<file path="config.mk">
export PLATFORM = asap7
export DESIGN_NAME = bin2bcd_seq
export DESIGN_NICKNAME = d
export VERILOG_FILES = /design/src/rtl/bcd_pkg.sv /design/src/rtl/bcd_digit_2421.sv /design/src/rtl/bin2bcd_seq.sv
export SDC_FILE = /design/constraint.sdc
export NUM_CORES = 1
export LEC_CHECK = 0
export BUFFER_PORTS_ARGS = -buffer_cell BUFx2_ASAP7_75t_R
export CAP_MARGIN = 15
export CORE_UTILIZATION = 35
export CORNER = WC
export DETAILED_ROUTE_END_ITERATION = 10
export PLACE_DENSITY = 0.51
export SYNTH_ARGS = -nofsm -noshare
export SYNTH_HDL_FRONTEND = slang
export SYNTH_HIERARCHICAL = 1
export SYNTH_MINIMUM_KEEP_SIZE = 0
export SYNTH_SLANG_ARGS = --single-unit
</file>
<file path="constraint.sdc">
# times in ps, capacitances in fF
create_clock -name clk -period 420 [get_ports clk]
set_clock_uncertainty 15 [all_clocks]
set_input_delay 84 -clock clk [delete_from_list [all_inputs] [get_ports clk]]
set_output_delay 84 -clock clk [all_outputs]
set_load 5 [all_outputs]
</file>
<file path="src/rtl/bcd_pkg.sv">
// ----------------------------------------------------------------------------
// bcd_pkg
// Shared constants for the sequential binary-to-BCD converter:
//   - state_t    : FSM state encoding (IDLE=0, SHIFT=1, DONE=2)
//   - DIGIT_W    : width of one packed decimal digit
//   - ADJ_THRESH : digit value at or above which the add-3 correction applies
//   - ADJ_ADD    : the correction added to such a digit before each shift
// ----------------------------------------------------------------------------
package bcd_pkg;

    localparam int DIGIT_W = 4;

    localparam logic [DIGIT_W-1:0] ADJ_THRESH = 4'd5;
    localparam logic [DIGIT_W-1:0] ADJ_ADD    = 4'd3;

    typedef enum logic [1:0] {
        IDLE  = 2'd0,
        SHIFT = 2'd1,
        DONE  = 2'd2
    } state_t;

endpackage : bcd_pkg

</file>
<file path="src/rtl/bcd_digit_2421.sv">
// ----------------------------------------------------------------------------
// bcd_digit_2421
// Combinational single-digit 8421 BCD to 2421 code encoder.
//   bcd  : input digit, 0..9 in 8421 BCD
//   code : the same digit in 2421 code (0-4 unchanged, 5-9 -> 1011..1111)
// Non-decimal inputs (10..15) never occur in the converter; they pass through.
// ----------------------------------------------------------------------------
module bcd_digit_2421
    import bcd_pkg::*;
(
    input  logic [DIGIT_W-1:0] bcd,
    output logic [DIGIT_W-1:0] code
);

    // NOTE: assigning a default before the case means every path writes
    // 'code', so no latch is inferred even if a case arm is missed.
    always_comb begin
        code = bcd;
        case (bcd)
            4'd5:    code = 4'b1011;
            4'd6:    code = 4'b1100;
            4'd7:    code = 4'b1101;
            4'd8:    code = 4'b1110;
            4'd9:    code = 4'b1111;
            default: code = bcd;
        endcase
    end

endmodule : bcd_digit_2421

</file>
<file path="src/rtl/bin2bcd_seq.sv">
// ----------------------------------------------------------------------------
// bin2bcd_seq
// Sequential binary-to-decimal converter using shift-and-add-3 (double
// dabble), one input bit per clock.
//
// Parameters:
//   BIN_W  : width of the unsigned binary operand (>= 1)
//   DIGITS : number of 4-bit decimal output digits (>= 1)
//
// Ports:
//   clk      : system clock, rising edge
//   rst_n    : asynchronous active-low reset
//   start    : conversion request, sampled only while ready=1
//   bin_in   : operand, latched on the accepted start
//   ready    : high while idle (decoded from state)
//   done     : registered one-cycle pulse when bcd_out/overflow are updated
//   bcd_out  : packed digits, digit 0 in bits [3:0]; held until next done
//   overflow : result did not fit in DIGITS digits; held until next done
//
// Build option:
//   BIN2BCD_CODE2421_EN : when defined, each digit is re-encoded to 2421 code
//                         before being registered into bcd_out.
//
// Timing: start accepted at edge k -> done high after edge k+BIN_W+1;
// one conversion every BIN_W+2 cycles with start held high.
// ----------------------------------------------------------------------------
module bin2bcd_seq
    import bcd_pkg::*;
#(
    parameter int BIN_W  = 8,
    parameter int DIGITS = 3
) (
    input  logic                      clk,
    input  logic                      rst_n,
    input  logic                      start,
    input  logic [BIN_W-1:0]          bin_in,
    output logic                      ready,
    output logic                      done,
    output logic [DIGIT_W*DIGITS-1:0] bcd_out,
    output logic                      overflow
);

    localparam int AW    = DIGIT_W * DIGITS;
    localparam int CNT_W = (BIN_W > 1) ? $clog2(BIN_W) : 1;
    localparam logic [CNT_W-1:0] CNT_LAST = CNT_W'(BIN_W - 1);

    state_t             state, state_nxt;
    logic [BIN_W-1:0]   bin_q;
    logic [AW-1:0]      acc_q;
    logic               ovf_q;
    logic [CNT_W-1:0]   cnt_q;
    logic [AW-1:0]      acc_adj;
    logic [AW-1:0]      enc_acc;

    // Add 3 to every digit that is 5 or more, all digits in parallel, so the
    // following left shift carries correctly into the next decimal digit.
    function automatic logic [AW-1:0] add3_adjust(input logic [AW-1:0] acc);
        logic [AW-1:0]      res;
        logic [DIGIT_W-1:0] dig;
        res = acc;
        for (int i = 0; i < DIGITS; i++) begin
            dig = acc[i*DIGIT_W +: DIGIT_W];
            if (dig >= ADJ_THRESH) begin
                res[i*DIGIT_W +: DIGIT_W] = dig + ADJ_ADD;
            end
        end
        return res;
    endfunction

    assign acc_adj = add3_adjust(acc_q);

    // ------------------------------------------------------------------------
    // FSM
    // ------------------------------------------------------------------------
    // NOTE: sequential state uses non-blocking assignments so every register
    // samples pre-edge values, independent of block evaluation order.
    always_ff @(posedge clk or negedge rst_n) begin
        if (!rst_n) begin
            state <= IDLE;
        end else begin
            state <= state_nxt;
        end
    end

    always_comb begin
        state_nxt = state;
        case (state)
            IDLE:    if (start) state_nxt = SHIFT;
            SHIFT:   if (cnt_q == CNT_LAST) state_nxt = DONE;
            DONE:    state_nxt = IDLE;
            default: state_nxt = IDLE;
        endcase
    end

    assign ready = (state == IDLE);

    // ------------------------------------------------------------------------
    // Optional output encoding
    // ------------------------------------------------------------------------
`ifdef BIN2BCD_CODE2421_EN
    for (genvar g = 0; g < DIGITS; g++) begin : g_enc
        bcd_digit_2421 u_enc (
            .bcd  (acc_q[g*DIGIT_W +: DIGIT_W]),
            .code (enc_acc[g*DIGIT_W +: DIGIT_W])
        );
    end
`else
    assign enc_acc = acc_q;
`endif

    // ------------------------------------------------------------------------
    // Datapath
    // ------------------------------------------------------------------------
    // NOTE: the shifter, accumulator and counter are plain flops (not a
    // memory), so they are cleared by reset along with the outputs.
    always_ff @(posedge clk or negedge rst_n) begin
        if (!rst_n) begin
            bin_q    <= '0;
            acc_q    <= '0;
            ovf_q    <= 1'b0;
            cnt_q    <= '0;
            bcd_out  <= '0;
            overflow <= 1'b0;
            done     <= 1'b0;
        end else begin
            done <= 1'b0;
            case (state)
                IDLE: begin
                    if (start) begin
                        bin_q <= bin_in;
                        acc_q <= '0;
                        ovf_q <= 1'b0;
                        cnt_q <= '0;
                    end
                end
                SHIFT: begin
                    // {acc, bin} shifts left as one register; the bit leaving
                    // the top digit is lost and marks the result as overflowed.
                    acc_q <= {acc_adj[AW-2:0], bin_q[BIN_W-1]};
                    bin_q <= bin_q << 1;
                    if (acc_adj[AW-1]) ovf_q <= 1'b1;
                    cnt_q <= cnt_q + 1'b1;
                end
                DONE: begin
                    bcd_out  <= enc_acc;
                    overflow <= ovf_q;
                    done     <= 1'b1;
                end
                default: ;
            endcase
        end
    end

endmodule : bin2bcd_seq

</file>
==> metrics.md, run 1 <==
| Metric | Value |
|---|---|
| Startpoint Class | flop |
| CP Cell Sequence | AND2x2 -> BUFx3 |
| # setup viols final | 0 |
| Largest net degree at the start of global routing | 25 |
| Global routing usage on M4 | 0.02519 |
| DRC viols | 0 |
| Ys flop type | DFFASRHQNx1 |
| Worst Max-Slew Pin Slew | 131.3 ps |
| H-tree depth | 2 |
| Global-route wire length before repair | 866 um |
| Power Total | 0.4672 mW |
| Critical Path Max Stage Delay | 122 ps |
| Dpl ws | between 50 and 60 ps |
| Global route overflow | 0 |
| Vias per cell | between 5 and 6 |
| Mapped Area | between 30 and 40 um2 |
| Final Hold Viols | 0 |
| Drt pass-1 iters | 3 |
| Num rows | 34 |
| Post-DP HPWL | between 300 and 400 um |
| Number of global-route vias before repair | 1847 |
| Synth area leader | DFFASRHQNx1 |
| Sink Count | 40 |
| Num CTS Buffers | 5 |
| Async SR Flop Fraction | 1.000 |
| Pwr dens | 13050 mW/mm2 |
| DRT iter0 DRCs | 26 |
| Max clock buf depth | 2 |
| DIE AREA | 127.7 um2 |
| Clock Latency Late Sink | 81 ps |
| GR peak layer | M2 |
| RSZ-0062 raised after global routing | false |
| Hold WC Path Type | primary input to flop |
| Post-synthesis sequential area ratio | 0.5010 |
| Post-Synthesis Cells | 209 |
| Vias post-DR | 1986 |
| Req. time, crit path | 321 ps |
| Post-synthesis register bit count | 40 |
| Worst R2R Start | state[0] |
| Commonest cells after routing, fill and taps aside | DFFASRHQNx1, TIEHIx1, BUFx2, INVx1, OA21x2 |
| Setup WS post-layout | 28.90 ps |
| Num ports | 26 |
| Root buffer cell | BUFx2 |
| Placed insts | 329 |
| Layout cell share with drive strength beyond 1 | 0.2952 |
| Core footprint | 84.77 um2 |
| Syn avg cell area | 0.1448 um2 |
| Crit path kind | flop to primary output |
| GR Util M3 | 0.1006 |
| Fmax | 2557 MHz |
| DR WL/cell | around 1.6 um |
| Final GP Congestion | 0.5438 |
| GRT Util Overall | 0.05357 |
| Worst Setup End Kind | primary output |
| Reg clk slew, reported paths | 58 ps |
| Top cells by area, synth | DFFASRHQNx1, OA21x2, INVx1 |
| Crit path from | state[0] |
| Hold WS | 9.173 ps |
| Status | finished clean |
| TritonCTS clock tree | done |
| Initial Util | 0.3571 |
| Ant. Diodes | 0 |
| Routed wire length | 526 um |
| Die X | approximately 11 um |
| # port buffers | 25 |
| Unique masters post-synth | 26 |
| Max rail drop VDD | 2.577 mV |
| Leakage | 309.3 nW |
| Final slew viol count | 0 |
| Post-DRT Antenna Nets | 0 |
| Max-slew headroom | 0.5896 |
| Non-filler cells, final | between 300 and 400 |
| Hold Startpoint | start |
| Final period utilization | 0.9312 |
| Nets | 281 |
| Final min period | 391.1 ps |
| Area share of the leading cell type in the synthesized netlist | 0.5010 |
| Max Cap Viol | 0 |
| Die height | about 11 um |
| Critical Path Fanout Max | 3 |
| Area grow syn2layout | 18.30% |
| Slowest CP cell | DFFASRHQNx1 |
| Worst EP arrival | between 200 and 300 ps |
| Synth Warn # | 32 |
| Setup TNS | 0 ps |
| GR Util M2 | 0.1247 |
[kinds of logic (layout without fill, tap and decap cells)]
kind of cell              count (synthesis)  after routing  synth area share
AOI/OAI and AO/OA                        70             70            0.2539
DFF                                      40             40            0.5010
xor gates and xnor gates                  3              3           0.01590
other                                     1             40          0.001445
buffers and inverters                    55             78            0.1084
and+or+nand+nor                          40             40            0.1195
[synthesized netlist by cell type, drive strengths merged (4+ instances only)]
master	n
DFFASRHQN	40
INV	36
OA21	20
BUF	19
AO21	16
OR3	15
NAND2	13
OA211	9
AOI21	8
OAI22	6
AO32	5
AND2	4
OAI21	4
[sequential cells by signal (all words and copies together), names as in the netlist]
register / cells
ovf_q: 1
acc_q: 12
bin_q: 8
bcd_out: 12
cnt_q: 3
overflow: 1
state: 2
done: 1
[worst paths after layout]
path	end	slack (ps)	depth (start not counted)
max reg2reg	bcd_out[0]	41	4
min	ovf_q	9	2
min in group asynchronous	bcd_out[2]	10	2
max	ready	29	2
max in group asynchronous	acc_q[11]	251	3
min reg2reg	bin_q[5]	67	1
[power breakdown]
group,leakage (nW),switching (mW),internal [mW],total [mW]
Clock,16.5,0.0282,0.0314,0.0596
Sequential,89.2,0.0375,0.141,0.178
Combinational,204,0.119,0.111,0.229
[critical path, delay by kind of cell, from the launching register on]
kind	cells	cell delay, ps
buffers and inverters	1	38
and+or+nand+nor	1	50
DFF	1	122
[per-stage QoR]
step	util	instance area [um2]
3_3_place_gp	0.4094	34.70
5_1_grt	0.4224	35.81
6_report	0.4224	35.81
3_5_place_dp	0.4094	34.70
2_1_floorplan	-	31.97
4_1_cts	0.4240	35.94
[layout make-up]
type	count	area, um2
Fill cell	473	48.96
Sequential cell	40	15.16
Multi-Input combinational cell	113	11.78
Timing Repair Buffer	34	2.552
Tap cell	68	1.983
Tie cell	40	1.750
Inverter	36	1.633
Clock buffer	8	0.9477
[routing by layer]
| metal | routed length [um] | up-vias |
|---|---|---|
| M3 | 248 | 76 |
| M7 | 0 | - |
| M1 | - | 774 |
| M4 | 46 | 13 |
| M2 | 220 | 1123 |
| M5 | 11 | 0 |
| M6 | 0 | 0 |
[what timing repair did]
| action | CTS | global route |
|---|---|---|
| resized for setup | 2 | 1 |
| endpoints found under the hold margin | 16 | 0 |
| hold buffers | 1 | 0 |
| setup buffers | 2 | 0 |
| endpoints found under the setup margin | 1 | 1 |
(Power assumes the default switching activity.)
==> inputs of run 2 (changes only) <==
--- a/config.mk
+++ b/config.mk
@@ -8,4 +8,5 @@
 export BUFFER_PORTS_ARGS = -buffer_cell BUFx2_ASAP7_75t_R
 export CAP_MARGIN = 15
+export CORE_ASPECT_RATIO = 0.75
 export CORE_UTILIZATION = 35
 export CORNER = WC
--- a/constraint.sdc
+++ b/constraint.sdc
@@ -4,3 +4,3 @@
 set_input_delay 84 -clock clk [delete_from_list [all_inputs] [get_ports clk]]
 set_output_delay 84 -clock clk [all_outputs]
-set_load 5 [all_outputs]
+set_load 2 [all_outputs]
==> metrics.md, run 2 (synthesis results as in run 1) <==
| Metric | Value |
|---|---|
| Final Hold Viols | 0 |
| Leakage | 304.9 nW |
| Routed wire length | 543 um |
| Fin area | 35.30 um2 |
| Post-DRT Antenna Nets | 0 |
| Die X | 12.74 um |
| Largest net degree at the start of global routing | 41 |
| DRT iter0 DRCs | 88 |
| Number of global-route vias before repair | 1896 |
| Max Cap Viol | 0 |
| Num CTS Buffers | 5 |
| Placed insts | 317 |
| Final min period | 404.9 ps |
| Die height | 10.05 um |
| DRC viols | 0 |
| Sink Count | 40 |
| Reg clk slew, reported paths | 34 ps |
| Vias per cell | 6.162 |
| Placed Area | 34.22 um2 |
| Crit path kind | flop to primary output |
| Vias post-DR | 2021 |
| GRT Util Overall | 0.05462 |
| RSZ-0062 raised after global routing | false |
| Ant. Diodes | 0 |
| CTS hold repair buffers | 0 |
| Global-route wire length before repair | 893 um |
| Initial Util | 0.3615 |
| M3 wire length | 248 um |
| Final period utilization | 0.9640 |
| Num rows | 29 |
| DR WL/cell | about 1.7 um |
| Max-slew headroom | 0.3740 |
| Startpoint Class | flop |
| Req. time, crit path | 321 ps |
| Final GP Congestion | 0.5326 |
| Layout cell share with drive strength beyond 1 | 0.2926 |
| # port buffers | 25 |
| Nets | 280 |
| TritonCTS clock tree | done |
| Critical Path Fanout Max | 12 |
| M4 WL | about 34 um |
| Max clock buf depth | 2 |
| Hold WC Path Type | primary input to flop |
| Commonest cells after routing, fill and taps aside | DFFASRHQNx1, TIEHIx1, INVx1, BUFx2, OA21x2 |
| Fmax | roughly 2500 MHz |
| Worst Max-Slew Pin Slew | around 200 ps |
| Non-filler cells, final | 328 |
| Global route overflow | 0 |
| Worst EP arrival | 306 ps |
| Biggest regs | acc_q (12), bcd_out (12), bin_q (8) |
| Worst Setup End Kind | primary output |
| H-tree depth | 2 |
| Setup TNS | 0 ps |
| Root buffer cell | BUFx4 |
| Area grow syn2layout | 16.62% |
| Pwr dens | 12570 mW/mm2 |
| Status | finished clean |
| Power Total | about 0.44 mW |
| # setup viols final | 0 |
| Post-DP HPWL | 366 um |
| DIE AREA | approximately 130 um2 |
| Drt pass-1 iters | 3 |
| Final slew viol count | 0 |
| Clock Latency Late Sink | a little under 80 ps |
| Wl on M2 | ~250 um |
| Core footprint | 83.72 um2 |
| Num ports | 26 |
| Max rail drop VDD | 3.622 mV |
==> run 2: layout make-up <==
class | count | area (um2)
multi-input combinational | 113 | 11.78
tie | 40 | 1.750
tap | 58 | 1.691
inverter | 36 | 1.633
timing repair buffer | 33 | 2.449
clock buffer | 8 | 0.8311
sequential | 40 | 15.16
fill | 435 | 48.42
==> run 2: worst max-delay path, cell delays in order (launching register included) <==
cell and delay (ps):
DFFASRHQNx1 96, BUFx3 49, AND2x2 43, BUFx2 36
==> run 2: power breakdown <==
group	total, mW	leakage (nW)	switching, mW	internal, mW
Clock	0.0546	13.4	0.0279	0.0267
Combinational	0.210	202	0.100	0.110
Sequential	0.179	89.2	0.0377	0.141
==> run 2: worst paths after layout <==
| path | start | end | slack [ps] | cells past startpoint |
|---|---|---|---|---|
| worst max-delay path | state[0] | ready | 15 | 3 |
| worst max register to register | state[0] | acc_q[3] | 51 | 5 |
| worst min-delay path | start | ovf_q | 20 | 2 |
| max in group asynchronous | rst_n | cnt_q[1] | 300 | 2 |
| worst min register to register | bin_q[6] | bin_q[6] | 67 | 1 |
| min in group asynchronous | rst_n | bcd_out[6] | 29 | 2 |
==> run 2: stage by stage <==
step	util	hold slack (ps)	setup WS [ps]
final	0.4216	20.49	15.11
after global routing	0.4216	16.03	1.214
after CTS	0.4216	18.80	12.49
after detailed placement	0.4087	67.71	38.55
after global placement	0.4087	67.22	47.40
after floorplan	-	40.75	80.79
==> run 2: metal layers <==
metal / GRT usage / part of all wire
M2: 0.1260 / 0.45
M3: 0.1040 / 0.46
M4: 0.02043 / 0.063
M5: 0.01688 / 0.024
M6: 0 / 0
M7: 0 / 0
==> run 2: repair_timing <==
| item | 4_1_cts | 5_1_grt |
|---|---|---|
| setup buffers | 3 | 0 |
| gates resized for setup | 1 | 0 |
| hold endpoints to repair | 0 | 0 |
| setup endpoints to repair | 1 | 0 |
==> inputs of run 3 (changes only) <==
Settings changed: REMOVE_ABC_BUFFERS from default to 1.
==> metrics.md, run 3 (synthesis results as in run 1) <==
| Metric | Value |
|---|---|
| Status | finished clean |
| H-tree depth | 2 |
| Clock Latency Late Sink | 79 ps |
| Hold WS | 12.97 ps |
| Slowest CP cell | DFFASRHQNx1 |
| Final GP Congestion | 0.4995 |
| DIE AREA | ~130 um2 |
| Die X | 12.74 um |
| Critical Path Fanout Max | 7 |
| Critical Path Max Stage Delay | 134 ps |
| Global-route wire length before repair | 901 um |
| Worst R2R Start | state[1] |
| Post-DP HPWL | 393.4 um |
| Initial Util | 0.3615 |
| Number of global-route vias before repair | 1788 |
| # port buffers | 25 |
| GRT Util Overall | 0.05629 |
| Setup WS post-layout | 12.84 ps |
| DR WL/cell | 1.733 um |
| Post-DRT Antenna Nets | 0 |
| Req. time, crit path | 321 ps |
| Drt pass-1 iters | 3 |
| Vias post-DR | 2032 |
| Routed wire length | between 500 and 600 um |
| Worst Setup End Kind | primary output |
| Max-slew headroom | 0.5722 |
| Power Total | 0.4483 mW |
| Largest net degree at the start of global routing | 29 |
| # setup viols final | 0 |
| Sink Count | 40 |
| Leakage | 310.9 nW |
| Final slew viol count | 0 |
| Hold WC Path Type | primary input to asynchronous set/reset pin |
| Worst r2r dst | bcd_out[5] |
| Num CTS Buffers | 5 |
| Die height | 10.05 um |
| Setup TNS | 0 ps |
| Max rail drop VDD | 3.216 mV |
| Pwr dens | 12610 mW/mm2 |
| Final Hold Viols | 0 |
| Dpl ws | 53.12 ps |
| Global route overflow | 0 |
| Commonest cells after routing, fill and taps aside | DFFASRHQNx1, TIEHIx1, INVx1, BUFx2, OA21x2 |
| Max clock buf depth | 2 |
| Final min period | 407.2 ps |
| Worst EP arrival | between 300 and 400 ps |
| Startpoint Class | flop |
| Flop2flop setup slack | 49 ps |
| CP Cell Sequence | AND2x2 -> BUFx2 |
| Reg clk slew, reported paths | ~34 ps |
| Biggest regs | acc_q (12), bcd_out (12), bin_q (8) |
| Num ports | 26 |
| Area grow syn2layout | 17.44% |
| R2R cell count | 3 |
| Worst Max-Slew Pin Slew | approximately 140 ps |
| Ant. Diodes | 0 |
| Core footprint | ~84 um2 |
| RSZ-0062 raised after global routing | false |
| Num rows | 29 |
| Crit path kind | flop to primary output |
| Max Cap Viol | 0 |
| Layout cell share with drive strength beyond 1 | 0.2952 |
| TritonCTS clock tree | done |
| Vias per cell | around 6.2 |
| Final period utilization | 0.9694 |
| Nets | 282 |
| DRC viols | 0 |
| Fmax | roughly 2500 MHz |
| DRT iter0 DRCs | 24 |
| Root buffer cell | BUFx4 |
-- run 3: power by group --
group	internal (mW)	leakage (nW)	switching, mW
Clock	0.0293	14.9	0.0270
Combinational	0.111	207	0.101
Sequential	0.141	89.2	0.0388
-- run 3: area by class of cell --
cell class	count	area, um2
Tap cell	58	1.691
Inverter	36	1.633
Sequential cell	40	15.16
Timing Repair Buffer	35	2.668
Multi-Input combinational cell	113	11.78
Fill cell	449	48.17
Tie cell	40	1.750
Clock buffer	7	0.8602
-- run 3: worst max path at each step --
stage          slack (ps)      from    endpoint
5_1_grt                 2  state[1]       ready
3_3_place_gp           59  state[1]  bcd_out[6]
2_1_floorplan           9  state[0]    acc_q[7]
6_report               13  state[1]       ready
4_1_cts               0.2  state[0]       ready
3_5_place_dp           53  state[1]  bcd_out[6]
-- run 3: layer usage --
| metal | vias to the layer above | track usage | routed length, um |
|---|---|---|---|
| M7 | - | 0 | 0 |
| M6 | 0 | 0 | 0 |
| M5 | 0 | 0.01688 | 16 |
| M4 | 22 | 0.02043 | 31 |
| M3 | 69 | 0.09613 | 252 |
| M2 | 1166 | 0.1437 | 270 |
| M1 | 775 | - | - |
-- run 3: timing repair --
action | 4_1_cts | 5_1_grt
resized for setup | 1 | 1
setup endpoints to repair | 1 | 1
hold buffers | 1 | 0
hold endpoints to repair | 12 | 0
setup buffers | 0 | 2
-- run 3: critical path, delay by kind of cell, from the launching register on --
| kind | cells | cell delay, ps |
|---|---|---|
| simple gates | 1 | 59 |
| flops | 1 | 134 |
| buf+inv | 1 | 36 |
-- run 3: metrics by stage --
stage | cell area, um2 | utilization | std cells
after floorplan | 30.33 | - | 229
after global placement | 34.39 | 0.4108 | 319
after detailed placement | 34.39 | 0.4108 | 319
after CTS | 35.34 | 0.4222 | 327
after global routing | 35.55 | 0.4246 | 329
final | 35.55 | 0.4246 | 329
